`config.mk`:
```
export PLATFORM = ihp-sg13g2
export DESIGN_NAME = dmem_arbiter_flat
export DESIGN_NICKNAME = d
export VERILOG_FILES = /design/src/rtl/dmem_arbiter_if.sv /design/src/rtl/dmem_arbiter.sv /design/src/flat_wrapper.sv
export SDC_FILE = /design/constraint.sdc
export NUM_CORES = 1
export LEC_CHECK = 0
export ABC_AREA = 1
export BUFFER_PORTS_ARGS = -buffer_cell sg13g2_buf_2
export CAP_MARGIN = 20
export CELL_PAD_IN_SITES_DETAIL_PLACEMENT = 1
export CELL_PAD_IN_SITES_GLOBAL_PLACEMENT = 2
export CORE_AREA = 25 25 187 190
export DETAILED_ROUTE_END_ITERATION = 8
export DIE_AREA = 0 0 212 215
export GPL_TIMING_DRIVEN = 1
export HOLD_SLACK_MARGIN = 0.1
export PLACE_DENSITY_LB_ADDON = 0.1
export SLEW_MARGIN = 0
export SYNTH_ARGS = -nofsm -noshare
export SYNTH_HDL_FRONTEND = slang
export SYNTH_SLANG_ARGS = --single-unit
```
`constraint.sdc`:
```
create_clock -name clk -period 1.49 [get_ports clk]
set_clock_uncertainty 0.2 [all_clocks]
set_input_delay 0.298 -clock clk [delete_from_list [all_inputs] [get_ports clk]]
set_output_delay 0.298 -clock clk [all_outputs]
set_load 0.01 [all_outputs]
```
`src/rtl/dmem_arbiter_if.sv`:
```
// Memory access type package and the per-requester request/response bundle
// used between a requester (master) and the data-memory arbiter (slave).
package dmem_arb_pkg;
  typedef enum logic [1:0] {
    MEM_DISABLED = 2'd0,
    MEM_READ     = 2'd1,
    MEM_WRITE    = 2'd2
  } memaccess_t;
endpackage

interface dmem_arbiter_if;
  logic        valid;
  logic        ready;
  logic        write;
  logic [29:0] addr;
  logic [3:0]  wstrb;
  logic [31:0] wdata;
  logic        rsp_valid;
  logic [31:0] rsp_rdata;
  logic        rsp_fault;

  modport master (
    output valid, write, addr, wstrb, wdata,
    input  ready, rsp_valid, rsp_rdata, rsp_fault
  );

  modport slave (
    input  valid, write, addr, wstrb, wdata,
    output ready, rsp_valid, rsp_rdata, rsp_fault
  );
endinterface

```
`src/rtl/dmem_arbiter.sv`:
```
// Two-port arbiter in front of the single-port data memory: core (p0) first with a
// DMA (p1) starvation guard; define DMEM_ARB_RR_EN to use round-robin instead.
module dmem_arbiter
  import dmem_arb_pkg::*;
#(
  parameter int unsigned MAX_WAIT = 8
) (
  input  logic              clk,
  input  logic              rst,
  dmem_arbiter_if.slave     p0,
  dmem_arbiter_if.slave     p1,
  output memaccess_t        memaccess_o,
  output logic [29:0]       word_addr_o,
  output logic [3:0]        wstrb_o,
  output logic [31:0]       wdata_o,
  input  logic [31:0]       mem_rdata_i,
  input  logic              mem_fault_i
);

  localparam logic [7:0] MaxWait = 8'(MAX_WAIT);

  logic       gnt0, gnt1;
  logic       inflight_q, inflight_d;
  logic       inflight_id_q, inflight_id_d;
  logic [7:0] wait_cnt_q, wait_cnt_d;
`ifdef DMEM_ARB_RR_EN
  logic       rr_last_q, rr_last_d;
`endif

  // Grants are forced low during reset so nothing reaches the memory.
  always_comb begin
    gnt0 = 1'b0;
    gnt1 = 1'b0;
    if (!rst) begin
`ifdef DMEM_ARB_RR_EN
      gnt1 = p1.valid && (!p0.valid || !rr_last_q);
`else
      gnt1 = p1.valid && (!p0.valid || (wait_cnt_q == MaxWait));
`endif
      gnt0 = p0.valid && !gnt1;
    end
  end

  assign p0.ready = gnt0;
  assign p1.ready = gnt1;

  always_comb begin
    memaccess_o = MEM_DISABLED;
    word_addr_o = '0;
    wstrb_o     = '0;
    wdata_o     = '0;
    if (gnt1) begin
      memaccess_o = p1.write ? MEM_WRITE : MEM_READ;
      word_addr_o = p1.addr;
      wstrb_o     = p1.wstrb;
      wdata_o     = p1.wdata;
    end else if (gnt0) begin
      memaccess_o = p0.write ? MEM_WRITE : MEM_READ;
      word_addr_o = p0.addr;
      wstrb_o     = p0.wstrb;
      wdata_o     = p0.wdata;
    end
  end

  always_comb begin
    inflight_d    = gnt0 || gnt1;
    inflight_id_d = (gnt0 || gnt1) ? gnt1 : inflight_id_q;
`ifdef DMEM_ARB_RR_EN
    wait_cnt_d    = '0;
    rr_last_d     = (gnt0 || gnt1) ? gnt1 : rr_last_q;
`else
    if (gnt1 || !p1.valid) begin
      wait_cnt_d = '0;
    end else if (wait_cnt_q != MaxWait) begin
      wait_cnt_d = wait_cnt_q + 8'd1;
    end else begin
      wait_cnt_d = wait_cnt_q;
    end
`endif
  end

  always_ff @(posedge clk or posedge rst) begin
    if (rst) begin
      inflight_q    <= 1'b0;
      inflight_id_q <= 1'b0;
      wait_cnt_q    <= '0;
`ifdef DMEM_ARB_RR_EN
      rr_last_q     <= 1'b1;
`endif
    end else begin
      inflight_q    <= inflight_d;
      inflight_id_q <= inflight_id_d;
      wait_cnt_q    <= wait_cnt_d;
`ifdef DMEM_ARB_RR_EN
      rr_last_q     <= rr_last_d;
`endif
    end
  end

  // Memory returns registered data, so the response is steered straight through.
  always_comb begin
    p0.rsp_valid = inflight_q && !inflight_id_q;
    p0.rsp_rdata = p0.rsp_valid ? mem_rdata_i : '0;
    p0.rsp_fault = p0.rsp_valid && mem_fault_i;
    p1.rsp_valid = inflight_q && inflight_id_q;
    p1.rsp_rdata = p1.rsp_valid ? mem_rdata_i : '0;
    p1.rsp_fault = p1.rsp_valid && mem_fault_i;
  end

endmodule

```
`src/flat_wrapper.sv`:
```
// flat-port wrapper written by rule: the top's interface ports become plain ports
module dmem_arbiter_flat import dmem_arb_pkg::*;
#(
  parameter int unsigned MAX_WAIT = 8
)
  (clk, rst, memaccess_o, word_addr_o, wstrb_o, wdata_o, mem_rdata_i, mem_fault_i, p0_valid, p0_write, p0_addr, p0_wstrb, p0_wdata, p0_ready, p0_rsp_valid, p0_rsp_rdata, p0_rsp_fault, p1_valid, p1_write, p1_addr, p1_wstrb, p1_wdata, p1_ready, p1_rsp_valid, p1_rsp_rdata, p1_rsp_fault);
  dmem_arbiter_if p0_i ();
  dmem_arbiter_if p1_i ();
  input  logic clk;
  input  logic rst;
  output memaccess_t memaccess_o;
  output logic [29:0] word_addr_o;
  output logic [3:0] wstrb_o;
  output logic [31:0] wdata_o;
  input  logic [31:0] mem_rdata_i;
  input  logic mem_fault_i;
  input wire logic [$bits(p0_i.valid)-1:0] p0_valid;
  input wire logic [$bits(p0_i.write)-1:0] p0_write;
  input wire logic [$bits(p0_i.addr)-1:0] p0_addr;
  input wire logic [$bits(p0_i.wstrb)-1:0] p0_wstrb;
  input wire logic [$bits(p0_i.wdata)-1:0] p0_wdata;
  output wire logic [$bits(p0_i.ready)-1:0] p0_ready;
  output wire logic [$bits(p0_i.rsp_valid)-1:0] p0_rsp_valid;
  output wire logic [$bits(p0_i.rsp_rdata)-1:0] p0_rsp_rdata;
  output wire logic [$bits(p0_i.rsp_fault)-1:0] p0_rsp_fault;
  input wire logic [$bits(p1_i.valid)-1:0] p1_valid;
  input wire logic [$bits(p1_i.write)-1:0] p1_write;
  input wire logic [$bits(p1_i.addr)-1:0] p1_addr;
  input wire logic [$bits(p1_i.wstrb)-1:0] p1_wstrb;
  input wire logic [$bits(p1_i.wdata)-1:0] p1_wdata;
  output wire logic [$bits(p1_i.ready)-1:0] p1_ready;
  output wire logic [$bits(p1_i.rsp_valid)-1:0] p1_rsp_valid;
  output wire logic [$bits(p1_i.rsp_rdata)-1:0] p1_rsp_rdata;
  output wire logic [$bits(p1_i.rsp_fault)-1:0] p1_rsp_fault;
  assign p0_i.valid = p0_valid;
  assign p0_i.write = p0_write;
  assign p0_i.addr = p0_addr;
  assign p0_i.wstrb = p0_wstrb;
  assign p0_i.wdata = p0_wdata;
  assign p0_ready = p0_i.ready;
  assign p0_rsp_valid = p0_i.rsp_valid;
  assign p0_rsp_rdata = p0_i.rsp_rdata;
  assign p0_rsp_fault = p0_i.rsp_fault;
  assign p1_i.valid = p1_valid;
  assign p1_i.write = p1_write;
  assign p1_i.addr = p1_addr;
  assign p1_i.wstrb = p1_wstrb;
  assign p1_i.wdata = p1_wdata;
  assign p1_ready = p1_i.ready;
  assign p1_rsp_valid = p1_i.rsp_valid;
  assign p1_rsp_rdata = p1_i.rsp_rdata;
  assign p1_rsp_fault = p1_i.rsp_fault;
  dmem_arbiter #(.MAX_WAIT(MAX_WAIT)) u_core (.clk(clk), .rst(rst), .p0(p0_i), .p1(p1_i), .memaccess_o(memaccess_o), .word_addr_o(word_addr_o), .wstrb_o(wstrb_o), .wdata_o(wdata_o), .mem_rdata_i(mem_rdata_i), .mem_fault_i(mem_fault_i));
endmodule
```
# Word-level counts from Yosys, hierarchy flattened
# Cells that the tools add are included.
dict set report classes {
  addsub 1
  n_mux 16
  eq_ne 2
  n_reduce_logical 14
}
# cell n
set ops {}
lappend ops {{$mux W32} 4}
lappend ops {{$mux W30} 2}
lappend ops {{$mux W8} 2}
lappend ops {{$add A8 B1 Y8 const B} 1}
lappend ops {{$eq A8 B4 Y1 const B} 1}
lappend ops {{$mux W2} 4}
lappend ops {{$mux W4} 2}
lappend ops {{$ne A8 B4 Y1 const B} 1}
lappend ops {{$logic_and A1 B1 Y1} 6}
lappend ops {{$logic_not A1 Y1} 4}
lappend ops {{$logic_or A1 B1 Y1} 3}
lappend ops {{$mux W1} 2}
lappend ops {{$reduce_bool A2 Y1} 1}
dict set report totals {
  wordCells 36
  regBits 10
}

# Longest topological paths before layout
# Gate-level depths: netlist of run 1.
dict set report logic_depth {
  depth_word 8
  ltp_mapped 10
}

# Worst setup path after synthesis of run 1
# Ideal clock, no wire load.
dict set report synth_timing {
  kind {input to output}
  from {input rst}
  to {output wdata_o[23]}
  arrival_ns 0.995
  setup_slack_ns -0.003
  required_ns 0.992
  path_stages 5
  cell_sequence {inv_1 > buf_1 > buf_1 > nand3_1 > nand2_1}
}
dict set report synth_via {
  elab_chain_cells 3
  word_cells_on_any_way 4
  classes_between {4 x mux}
}
# element line
set synth_rtl {}
lappend synth_rtl {{start: declaration} flat_wrapper.sv:10} ;# input logic rst;
lappend synth_rtl {{$mux W1} dmem_arbiter.sv:34} ;# if (!rst) begin
lappend synth_rtl {{$mux W32} dmem_arbiter.sv:57} ;# end else if (gnt0) begin
lappend synth_rtl {{$mux W32 (*)} dmem_arbiter.sv:52} ;# if (gnt1) begin
lappend synth_rtl {{end: declaration} flat_wrapper.sv:14} ;# output logic [31:0] wdata_o;
# Mark *: on every way between the ends. The rest lies on a longest branch, timed or not.

# Worst setup path in the final report of run 1
dict set report layout_timing {
  from {register u_core.wait_cnt_q[1]}
  to {output wdata_o[18]}
}
dict set report layout_via {
  elab_chain_cells 8
  word_cells_on_any_way 9
  classes_between {1 x eq/ne; 4 x mux; 4 x reduce/logical}
}
# element line
set layout_rtl {}
lappend layout_rtl {{start: declaration} dmem_arbiter.sv:25} ;# logic [7:0] wait_cnt_q, wait_cnt_d;
lappend layout_rtl {{start signal: assignment} dmem_arbiter.sv:93} ;# wait_cnt_q <= wait_cnt_d;
lappend layout_rtl {{$eq A8 B4 Y1 (*)} dmem_arbiter.sv:38} ;# gnt1 = p1.valid && (!p0.valid || (wait_cnt_q == MaxWait));
lappend layout_rtl {{$logic_or A1 B1 Y1 (*)} dmem_arbiter.sv:38}
lappend layout_rtl {{$logic_and A1 B1 Y1 (*)} dmem_arbiter.sv:38}
lappend layout_rtl {{$logic_not A1 Y1} dmem_arbiter.sv:40} ;# gnt0 = p0.valid && !gnt1;
lappend layout_rtl {{$logic_and A1 B1 Y1} dmem_arbiter.sv:40}
lappend layout_rtl {{$mux W1} dmem_arbiter.sv:34}
lappend layout_rtl {{$mux W32} dmem_arbiter.sv:57}
lappend layout_rtl {{$mux W32 (*)} dmem_arbiter.sv:52}
# Marks and branches as above.

==> implementation parameters, run 1 <==
Parameter                              Value

CTS
  Hold-fix buffer count after cts ... 0
  Clk sink count ... 10
  Clock root cell ... sg13g2_buf_8
  TritonCTS clock tree ... built
  H-tree lvl count ... 1
  Clock transition at path regs ... 0.02 ns
  Inserted Clock Buffers ... 3
  CTS max path bufs ... 2
  Latest clock arrival within the worst-skew pair ... 0.12 ns

Power
  Static Leakage ... 1110 nW
  Switching share of power ... 32.4%
  P_int ... 0.945 mW
  Power per standard cell area ... 174 mW/mm^2
  Clock share of power ... 15.5%
  Net load switching power ... 0.453 mW
  Sequential power share ... 27.2%
  Part of the total power dissipated in combinational logic ... 57.4%
  Peak supply drop ... 1.79 mV
  Overall power ... 1.40 mW

Placed design
  DPL Wire Length ... 23.5 mm
  Number of I/O port buffers ... 308
  Number of placed cells counting well taps ... 781
  Placed cell areas ... 0.00745 sq mm
  Pre-CTS setup slack ... -0.293 ns
  Placer Congestion ... 0.630

Global routing
  Number of global-route vias before repair ... 4476
  Initial antenna violation count ... 0
  Largest net degree at the start of global routing ... 9
  Total routing usage reported by global routing ... 7.21%
  Gr ovfl total ... 0
  Global-route wire length before repair ... 36.1 mm

Synth
  Post-synthesis area per instance ... 9.32 sq um
  Post-synthesis sequential area ratio ... 12.6%
  Portion of netlist area occupied by mux cells ... 0%
  Gate count after technology mapping ... 416
  Top cells by area in the synthesized netlist ... sg13g2_nand4_1, sg13g2_nand3_1, sg13g2_nand2_1
  Share of the synthesized area in compound gates (AO/OA/AOI/OAI) ... 1.08%
  Yosys cell types ... 21
  Number of synthesized register bits ... 10
  Warnings from Yosys ... 1
  Cell taking the most area after synthesis ... sg13g2_nand4_1
  Simple-gate area share of the yosys netlist ... 67.6%
  Synthesized cell area ... 0.00388 sq mm
  Area share of xor/xnor cells in the synthesized design ... 1.50%
  Share of the synthesized area in the top cell type ... 19.1%
  Post-synthesis net count ... 587
  Main combinational cell family by area after synthesis ... simple AND/OR/NAND/NOR gates

Route
  Post-DRT Antenna Nets ... 0
  Final routed wire length divided by cell count ... 32.7 um
  Total via count in the routed design ... 4079
  Metal4 layer wire length in the routed design ... 359 um
  Post-route DRC ... 0
  Total detailed-routing wirelength ... 26.0 mm
  DRT Metal2 WL ... 13.4 mm
  Ratio of routed vias to standard cells ... 5.12
  Violation count after the first detailed-route iteration ... 160
  Length of routed Metal3 wiring ... 12.3 mm
  1st-pass router iterations ... 4

Critical path
  Worst-path fanout max ... 4
  Crit. End Element ... output port
  Worst flop-to-flop path startpoint ... u_core.wait_cnt_q[1]$_DFFE_PP0P_
  Start-to-end type of the worst setup path ... reg2out
  Worst setup path start ... u_core.wait_cnt_q[1]$_DFFE_PP0P_
  Kind of start point of the critical path ... flop
  Critical path data required time ... 0.99 ns
  Data arrival, critical path ... 1.21 ns

STA
  RSZ-0062 raised after global routing ... yes
  Pins over their fanout limit ... 0
  Period minus WS final ... 1.71 ns
  Max Clock Freq ... 585 MHz
  PnR worst setup slack ... -0.218 ns
  Worst-case hold slack ... 0.104 ns
  Worst slew margin relative to its limit ... 92.6%
  Final setup viols ... 70
  Transition time at the pin with the least slew margin ... 0.187 ns
  Portion of the clock cycle consumed by the worst path in the final layout ... 115%
  Total Negative Setup Slacks ... -12.54 ns
  Fin. max-slew vios ... 0
  Number of hold violations in the final report ... 0

Die
  Die Area ... 0.0456 sq mm
  Tap cell count ... 0
  Width of the die ... 212 um
  Core Box Area ... 0.0262 sq mm
  Die height ... 215 um
  FP Rows ... 43
  I/O pin total ... 309
  Starting Density ... 14.8%

Flow run
  Max-cap violation count ... 0

Finish
  Synth-to-Final Area Change ... 108%
  Layout Nets ... 969
  Final instance area ... 0.00805 sq mm
  Non-filler cells, final ... 796
  Fraction of layout instances using a drive strength above 1 ... 48.5%
  End-of-flow core utilization ... 30.7%
  Number of antenna diodes ... 0

Outcome
  Outcome ... finished, violations left
  Violations in the final reports ... setup timing

Min path
  Path category of the worst min-delay check ... reg2reg
  Critical hold path startpoint ... u_core.inflight_id_q$_DFFE_PP0P_
## timing repair
action                                  4_1_cts  5_1_grt
endpoints found under the setup margin       70      111
setup buffers                                11        1
pin swaps                                     5        6
gates resized for setup                      42       17
hold endpoints to repair                      0        0
## cell usage in the layout, fill, tap and decap left out
master / n
sg13g2_nor2b_1: 2
sg13g2_buf_2: 327
sg13g2_nand3b_1: 1
sg13g2_buf_4: 4
sg13g2_o21ai_1: 1
sg13g2_nand2_2: 3
sg13g2_xor2_1: 1
sg13g2_a21oi_2: 1
sg13g2_nand2_1: 80
sg13g2_a221oi_1: 1
sg13g2_nor2_2: 4
sg13g2_dfrbpq_2: 5
sg13g2_buf_16: 9
sg13g2_inv_2: 2
sg13g2_nor2_1: 77
sg13g2_inv_1: 45
sg13g2_nand4_1: 68
sg13g2_a21oi_1: 1
sg13g2_buf_1: 54
sg13g2_xnor2_1: 3
sg13g2_nand2b_1: 1
sg13g2_buf_8: 31
sg13g2_dfrbpq_1: 5
sg13g2_nand3_1: 70
## registers in the layout, indices dropped and copies added (netlist names)
signal / flops
u_core.inflight_id_q: 1
u_core.inflight_q: 1
u_core.wait_cnt_q: 8
## critical path, cell delays in order, from the launching register on
cell and delay (ns):
sg13g2_dfrbpq_1 0.18, sg13g2_nor2_1 0.08, sg13g2_nand2_2 0.07, sg13g2_o21ai_1 0.17, sg13g2_buf_4 0.17, sg13g2_buf_8 0.09, sg13g2_buf_8 0.07, sg13g2_nand4_1 0.10
sg13g2_nand2_1 0.05, sg13g2_buf_2 0.10
## Yosys cell counts
library cell / n
sg13g2_nand2_1: 81
sg13g2_nor2_1: 79
sg13g2_nand2b_1: 1
sg13g2_nand3_1: 70
sg13g2_o21ai_1: 1
sg13g2_a221oi_1: 1
sg13g2_nand3b_1: 1
sg13g2_xnor2_1: 3
sg13g2_buf_4: 1
sg13g2_xor2_1: 1
sg13g2_nor2b_1: 2
sg13g2_buf_1: 34
sg13g2_inv_1: 46
sg13g2_inv_2: 1
sg13g2_buf_8: 4
sg13g2_dfrbpq_1: 10
sg13g2_nand4_1: 68
sg13g2_nand2_2: 2
sg13g2_buf_2: 6
sg13g2_a21oi_1: 2
sg13g2_nor2_2: 2
## routing by layer
layer / GRT usage [%] / vias up / share of wire (%)
Metal5: 0 / - / 0
Metal4: 0.264 / 0 / 1.4
Metal3: 12.2 / 46 / 47
Metal2: 16.9 / 1880 / 51
Metal1: - / 2153 / -
## power groups by stage
stage	Combinational, mW	Clock (mW)	Sequential [mW]
after detailed placement	0.740	0	0.382
final	0.802	0.216	0.380
after CTS	0.796	0.222	0.379
after floorplan	0.267	0	0.382
after global routing	0.873	0.233	0.381
after global placement	0.730	0	0.382
## path summary, 6_finish.rpt
| path | end | slack (ns) | cells past startpoint |
|---|---|---|---|
| worst max-delay path | wdata_o[18] | -0.22 | 9 |
| worst min-delay path | u_core.inflight_id_q$_DFFE_PP0P_ | 0.10 | 2 |
| worst max register to register | u_core.wait_cnt_q[3]$_DFFE_PP0P_ | 0.10 | 9 |
| worst min register to register | u_core.inflight_id_q$_DFFE_PP0P_ | 0.10 | 2 |
| max in group asynchronous | u_core.wait_cnt_q[2]$_DFFE_PP0P_ | 0.51 | 4 |
| min in group asynchronous | u_core.inflight_id_q$_DFFE_PP0P_ | 0.50 | 5 |
## cells by family (layout without fill, tap and decap cells)
family          after synthesis  in the layout
flops                        10             10
xor+xnor                      4              4
simple gates                306            306
buf+inv                      92            472
compound gates                4              4
## final cells by class
cell class                 count  area (sq um)
clock buffer                   3          70.8
fill                        2131         18200
inverter                      47           259
multi-input combinational    314          2740
sequential                    10           499
timing repair buffer         422          4490
Power figures use the tool's default switching activity.
==> run 2: changes to the inputs <==
--- a/config.mk
+++ b/config.mk
@@ -6,13 +6,13 @@
 export NUM_CORES = 1
 export LEC_CHECK = 0
 export ABC_AREA = 1
-export BUFFER_PORTS_ARGS = -buffer_cell sg13g2_buf_2
+export BUFFER_PORTS_ARGS = -buffer_cell sg13g2_buf_4
 export CAP_MARGIN = 20
 export CELL_PAD_IN_SITES_DETAIL_PLACEMENT = 1
 export CELL_PAD_IN_SITES_GLOBAL_PLACEMENT = 2
-export CORE_AREA = 25 25 187 190
+export CORE_AREA = 25 25 234 154
 export DETAILED_ROUTE_END_ITERATION = 8
-export DIE_AREA = 0 0 212 215
+export DIE_AREA = 0 0 259 179
 export GPL_TIMING_DRIVEN = 1
 export HOLD_SLACK_MARGIN = 0.1
 export PLACE_DENSITY_LB_ADDON = 0.1
==> constraint.sdc (replaced) <==
create_clock -name clk -period 1.49 [get_ports clk]
set_clock_uncertainty 0.2 [all_clocks]
set_input_delay 0.2235 -clock clk [delete_from_list [all_inputs] [get_ports clk]]
set_output_delay 0.2235 -clock clk [all_outputs]
set_load 0.01 [all_outputs]
==> run 2 against run 1 <==
The flow still finishes with violations (setup timing). Register-to-register slack better by 0.05 ns. Cell area rose by 19%. Critical path type unchanged. Wire length increased by 5.3%. Final cell count fell by 0.25%. Sequential power is essentially flat. Total power increased by 13%. Worst setup slack gained 0.061 ns. Global-route usage up 0.33 points. Sequential share of layout area fell by 1.0 points. Non-clock buffer count fell by 2. Via count up 0.12%.
==> implementation parameters, run 2 (same netlist as run 1, synthesis figures left out) <==
Parameter                              Value

Outcome
  Outcome ... finished, violations left
  Violations in the final reports ... setup timing

Critical path
  Worst-path fanout max ... 8
  Data arrival, critical path ... 1.22 ns
  Kind of start point of the critical path ... flop
  Start-to-end type of the worst setup path ... reg2out
  Crit. End Element ... output port
  Critical path data required time ... 1.07 ns

CTS
  TritonCTS clock tree ... built
  H-tree lvl count ... 1
  Clock transition at path regs ... 0.02 ns
  Latest clock arrival within the worst-skew pair ... 0.12 ns
  Clk sink count ... 10
  Clock root cell ... sg13g2_buf_8
  Inserted Clock Buffers ... 3
  CTS max path bufs ... 2

Route
  Violation count after the first detailed-route iteration ... 166
  Total detailed-routing wirelength ... 27.4 mm
  DRT Metal2 WL ... 16.8 mm
  Length of routed Metal3 wiring ... 10.2 mm
  Total via count in the routed design ... 4084
  Final routed wire length divided by cell count ... 34.5 um
  1st-pass router iterations ... 4
  Post-route DRC ... 0
  Metal4 layer wire length in the routed design ... 417 um
  Ratio of routed vias to standard cells ... 5.14
  Post-DRT Antenna Nets ... 0

Finish
  Layout Nets ... 967
  Top register by number of flip-flops ... u_core.wait_cnt_q
  Leading cell type in the layout, fill and taps excluded ... sg13g2_buf_4
  Flip-flop count of the largest register after layout ... 8
  Fill cells ... 1994
  Commonest non-fill, non-tap cells in the layout ... sg13g2_buf_4, sg13g2_nor2_1, sg13g2_nand2_1, sg13g2_nand3_1, sg13g2_nand4_1
  Number of antenna diodes ... 0
  Fraction of layout instances using a drive strength above 1 ... 47.5%
  Registers with the most flip-flops ... u_core.wait_cnt_q (8), u_core.inflight_id_q (1), u_core.inflight_q (1)
  Synth-to-Final Area Change ... 148%

STA
  RSZ-0062 raised after global routing ... yes
  Number of hold violations in the final report ... 0
  Worst-case hold slack ... 0.110 ns
  Pins over their fanout limit ... 0
  Fin. max-slew vios ... 0
  Worst slew margin relative to its limit ... 90.5%
  Period minus WS final ... 1.65 ns
  Max Clock Freq ... 607 MHz
  PnR worst setup slack ... -0.158 ns
  Final setup viols ... 69
  Transition time at the pin with the least slew margin ... 0.239 ns
  Total Negative Setup Slacks ... -6.86 ns
  Portion of the clock cycle consumed by the worst path in the final layout ... 111%

Placed design
  Placer Congestion ... 0.565
  DPL Wire Length ... 25.1 mm
  Number of I/O port buffers ... 308

Die
  FP Rows ... 33
  Core Box Area ... 0.0260 sq mm
  I/O pin total ... 309
  Width of the die ... 259 um
  Starting Density ... 14.9%
  Die Area ... 0.0464 sq mm
  Die height ... 179 um
  Tap cell count ... 0

Min path
  Path category of the worst min-delay check ... reg2reg

Global routing
  Total routing usage reported by global routing ... 7.54%
  Initial antenna violation count ... 0
  Number of global-route vias before repair ... 4524
  Global-route wire length before repair ... 38.4 mm
  Largest net degree at the start of global routing ... 9
  Gr ovfl total ... 0

Flow run
  Max-cap violation count ... 0

Power
  Static Leakage ... 1050 nW
  Power per standard cell area ... 164 mW/mm^2
  Peak supply drop ... 4.76 mV
run 2: layout make-up:
class | instances | area [sq um] | share of cell area [%]
Timing Repair Buffer | 420 | 6020 | 62.7
Inverter | 47 | 258 | 2.68
Clock buffer | 3 | 70.8 | 0.737
Multi-Input combinational cell | 314 | 2760 | 28.7
Sequential cell | 10 | 495 | 5.16
run 2: stage by stage:
| step | cells | setup slack (ns) | util [%] | power, mW | instance area, sq um |
|---|---|---|---|---|---|
| final | 794 | -0.158 | 37.0 | 1.57 | 9610 |
| after global routing | 794 | -0.251 | 37.0 | 1.67 | 9610 |
| after CTS | 792 | -0.155 | 36.7 | 1.58 | 9540 |
| after detailed placement | 778 | -0.0579 | 34.6 | 1.30 | 8980 |
| after global placement | 778 | -0.0677 | 34.6 | 1.29 | 8980 |
| after floorplan | 416 | 0.146 | - | 0.648 | 3880 |
run 2: what timing repair did:
item	4_1_cts	5_1_grt
hold buffers	0	0
setup buffers	13	3
resized for setup	46	14
setup endpoints to repair	70	83
pin swaps	14	12
run 2: path summary, 6_finish.rpt:
path                                                        from                               end  slack (ns)  cells after the start
worst min-delay path            u_core.inflight_id_q$_DFFE_PP0P_  u_core.inflight_id_q$_DFFE_PP0P_        0.11                      2
worst min register to register  u_core.inflight_id_q$_DFFE_PP0P_  u_core.inflight_id_q$_DFFE_PP0P_        0.11                      2
worst max-delay path            u_core.wait_cnt_q[4]$_DFFE_PP0P_                    word_addr_o[4]       -0.16                      9
min in group asynchronous                                    rst  u_core.wait_cnt_q[4]$_DFFE_PP0P_        0.58                      4
max in group asynchronous                                    rst  u_core.inflight_id_q$_DFFE_PP0P_        0.46                      5
worst max register to register  u_core.wait_cnt_q[4]$_DFFE_PP0P_  u_core.wait_cnt_q[7]$_DFFE_PP0P_        0.15                      8
run 2: where the power goes:
| part | internal, mW | switching (mW) |
|---|---|---|
| Sequential | 0.376 | 0.00399 |
| Clock | 0.148 | 0.0633 |
| Combinational | 0.586 | 0.396 |
run 2: metal layers:
metal	share of wire, %	track usage [%]
Metal2	61	20.8
Metal3	37	10.5
Metal4	1.5	0
Metal5	0	0
run 2: worst max-delay path, stage by stage (launching register included):
cell and delay (ns):
sg13g2_dfrbpq_2 0.18, sg13g2_nor2_2 0.07, sg13g2_nand2_2 0.08, sg13g2_o21ai_1 0.17, sg13g2_buf_8 0.15, sg13g2_buf_8 0.09
sg13g2_buf_2 0.09, sg13g2_nand4_1 0.10, sg13g2_nand2_1 0.07, sg13g2_buf_4 0.10
==> run 3: changes to the inputs <==
==> constraint.sdc (replaced) <==
create_clock -name clk -period 1.6 [get_ports clk]
set_clock_uncertainty 0.2 [all_clocks]
set_input_delay 0.24 -clock clk [delete_from_list [all_inputs] [get_ports clk]]
set_output_delay 0.24 -clock clk [all_outputs]
set_load 0.01 [all_outputs]
==> run 3 against run 2 <==
The run still ends with setup timing unresolved. Largest power group unchanged. Core utilization fell by 0.58 points. Count of clock-buffer cells in the layout did not move. Total power fell by 7.6%. Critical path depth rose by 2. Critical endpoint is now wdata_o[22]. Final cell count fell by 1.8%. Non-clock buffer count fell by 14. Die area did not move. Clock power fell by 5%. Critical path type unchanged. First-iteration DRC count rose by 6.6%.
==> implementation parameters, run 3 (same netlist as run 1, synthesis figures left out) <==
Parameter                              Value

CTS
  CTS max path bufs ... 2
  Clock transition at path regs ... 0.02 ns
  Latest clock arrival within the worst-skew pair ... 0.12 ns
  TritonCTS clock tree ... built
  H-tree lvl count ... 1
  Hold-fix buffer count after cts ... 0
  Clock root cell ... sg13g2_buf_8
  Inserted Clock Buffers ... 3
  Clk sink count ... 10

Finish
  Multi-input gate area ... 0.00275 sq mm
  Synth-to-Final Area Change ... 144%
  Register Area ... 499 sq um
  Fill cells ... 1989
  Number of antenna diodes ... 0
  Commonest non-fill, non-tap cells in the layout ... sg13g2_buf_4, sg13g2_nand2_1, sg13g2_nor2_1, sg13g2_nand3_1, sg13g2_nand4_1
  Fraction of layout instances using a drive strength above 1 ... 47.6%
  Leading cell type in the layout, fill and taps excluded ... sg13g2_buf_4
  Layout Nets ... 953
  Registers with the most flip-flops ... u_core.wait_cnt_q (8), u_core.inflight_id_q (1), u_core.inflight_q (1)
  Top register by number of flip-flops ... u_core.wait_cnt_q
  Flip-flop count of the largest register after layout ... 8

Die
  Core Box Area ... 0.0260 sq mm
  I/O pin total ... 309
  Starting Density ... 14.9%
  Tap cell count ... 0
  FP Rows ... 33
  Die Area ... 0.0464 sq mm
  Width of the die ... 259 um
  Die height ... 179 um

STA
  Pins over their fanout limit ... 0
  Total Negative Setup Slacks ... -0.0737 ns
  Fin. max-slew vios ... 0
  Number of hold violations in the final report ... 0
  Period minus WS final ... 1.62 ns
  Transition time at the pin with the least slew margin ... 0.246 ns
  Max Clock Freq ... 617 MHz
  Final setup viols ... 8
  Portion of the clock cycle consumed by the worst path in the final layout ... 101%
  Worst slew margin relative to its limit ... 90.2%
  RSZ-0062 raised after global routing ... yes
  PnR worst setup slack ... -0.0196 ns

Critical path
  Data arrival, critical path ... 1.18 ns
  Largest stage delay on the critical path ... 0.20 ns
  Cells along the critical path ... nor2_2 -> nand2_2 -> buf_1 -> nor2_2 -> a21oi_2 -> buf_8 -> buf_4 -> buf_4 -> nand3_1 -> nand2_1 -> buf_4
  Critical path data required time ... 1.16 ns
  Most prevalent standard cell on the critical path ... sg13g2_buf_4
  Crit. End Element ... output port
  Worst-path fanout max ... 8
  Kind of start point of the critical path ... flop
  CP max-delay cell ... sg13g2_dfrbpq_1
  Start-to-end type of the worst setup path ... reg2out

Global routing
  Gr ovfl total ... 0
  Initial antenna violation count ... 0
  Global-route wire length before repair ... 37.1 mm
  Number of global-route vias before repair ... 4530
  Total routing usage reported by global routing ... 7.30%
  Largest net degree at the start of global routing ... 9

Route
  Final routed wire length divided by cell count ... 34.5 um
  Length of routed Metal3 wiring ... 10.0 mm
  Violation count after the first detailed-route iteration ... 177
  1st-pass router iterations ... 4
  Total detailed-routing wirelength ... 26.9 mm
  Metal4 layer wire length in the routed design ... 236 um
  Total via count in the routed design ... 4053
  DRT Metal2 WL ... 16.7 mm
  Post-route DRC ... 0
  Ratio of routed vias to standard cells ... 5.20
  Post-DRT Antenna Nets ... 0

Power
  Static Leakage ... 1060 nW
  Peak supply drop ... 6.08 mV
  Power per standard cell area ... 154 mW/mm^2

Placed design
  Placer Congestion ... 0.564
  DPL Wire Length ... 24.5 mm
  Number of I/O port buffers ... 308
  Pre-CTS setup slack ... -0.0321 ns

Outcome
  Outcome ... finished, violations left
  Violations in the final reports ... setup timing

Flow run
  Max-cap violation count ... 0

Min path
  Path category of the worst min-delay check ... reg2reg
-- run 3: cell count changes in the layout (fill, tap and decap cells not counted), moves of 2 or more --
cell	before	now
sg13g2_buf_8	28	23
sg13g2_buf_1	64	55
sg13g2_dfrbpq_1	7	5
sg13g2_nand2_2	9	5
sg13g2_dfrbpq_2	3	5
sg13g2_nand2_1	74	78
-- run 3: final cells by class --
type                    instances  area share, %
repair buffers                406           62.2
multi-input cells             314           29.1
flip-flops and latches         10           5.28
inverters                      47           2.76
clock buffers                   3          0.748
-- run 3: per-layer routing --
metal | global-route usage [%] | up-vias | share of wire [%]
Metal5 | 0 | - | 0
Metal4 | 0 | 0 | 0.88
Metal3 | 10.2 | 38 | 37
Metal2 | 20.2 | 1893 | 62
Metal1 | - | 2122 | -
-- run 3: stage by stage --
stage                     cells  util (%)  power, mW  hold slack, ns  cell area, sq um
after detailed placement    761      33.6       1.18          0.0950              8720
after global placement      761      33.6       1.17          0.0911              8720
after global routing        780      36.4       1.53           0.136              9450
after floorplan             416         -      0.604          0.0765              3880
after CTS                   769      34.9       1.42           0.103              9080
final                       780      36.4       1.45           0.100              9450
-- run 3: final timing paths --
path	from	slack (ns)	to	cells after the start
worst min register to register	u_core.inflight_id_q$_DFFE_PP0P_	0.10	u_core.inflight_id_q$_DFFE_PP0P_	2
max in group asynchronous	rst	0.42	u_core.wait_cnt_q[3]$_DFFE_PP0P_	5
worst max-delay path	u_core.wait_cnt_q[2]$_DFFE_PP0P_	-0.02	wdata_o[22]	11
min in group asynchronous	rst	0.61	u_core.inflight_q$_DFF_PP0_	5
worst min-delay path	u_core.inflight_id_q$_DFFE_PP0P_	0.10	u_core.inflight_id_q$_DFFE_PP0P_	2
worst max register to register	u_core.wait_cnt_q[5]$_DFFE_PP0P_	0.21	u_core.wait_cnt_q[5]$_DFFE_PP0P_	9
-- run 3: what timing repair did --
item                                   4_1_cts  5_1_grt
resized for setup                           32       33
setup buffers                                5       11
pin swaps                                    7       17
gates cloned                                 0        0
setup endpoints to repair                   66       69
endpoints found under the hold margin        0        0
-- run 3: worst max-delay path, delay by kind of cell, from the launching register on --
kind | cells | cell delay [ns]
buffers and inverters | 5 | 0.51
AND/OR/NAND/NOR | 5 | 0.26
flip-flops | 1 | 0.20
AO/OA/AOI/OAI | 1 | 0.10
-- run 3: where the power goes --
part	internal, mW	total, mW	switching (mW)
registers	0.351	0.357	0.00531
logic	0.534	0.897	0.363
clock network	0.138	0.201	0.0620
total	1.02	1.45	0.430
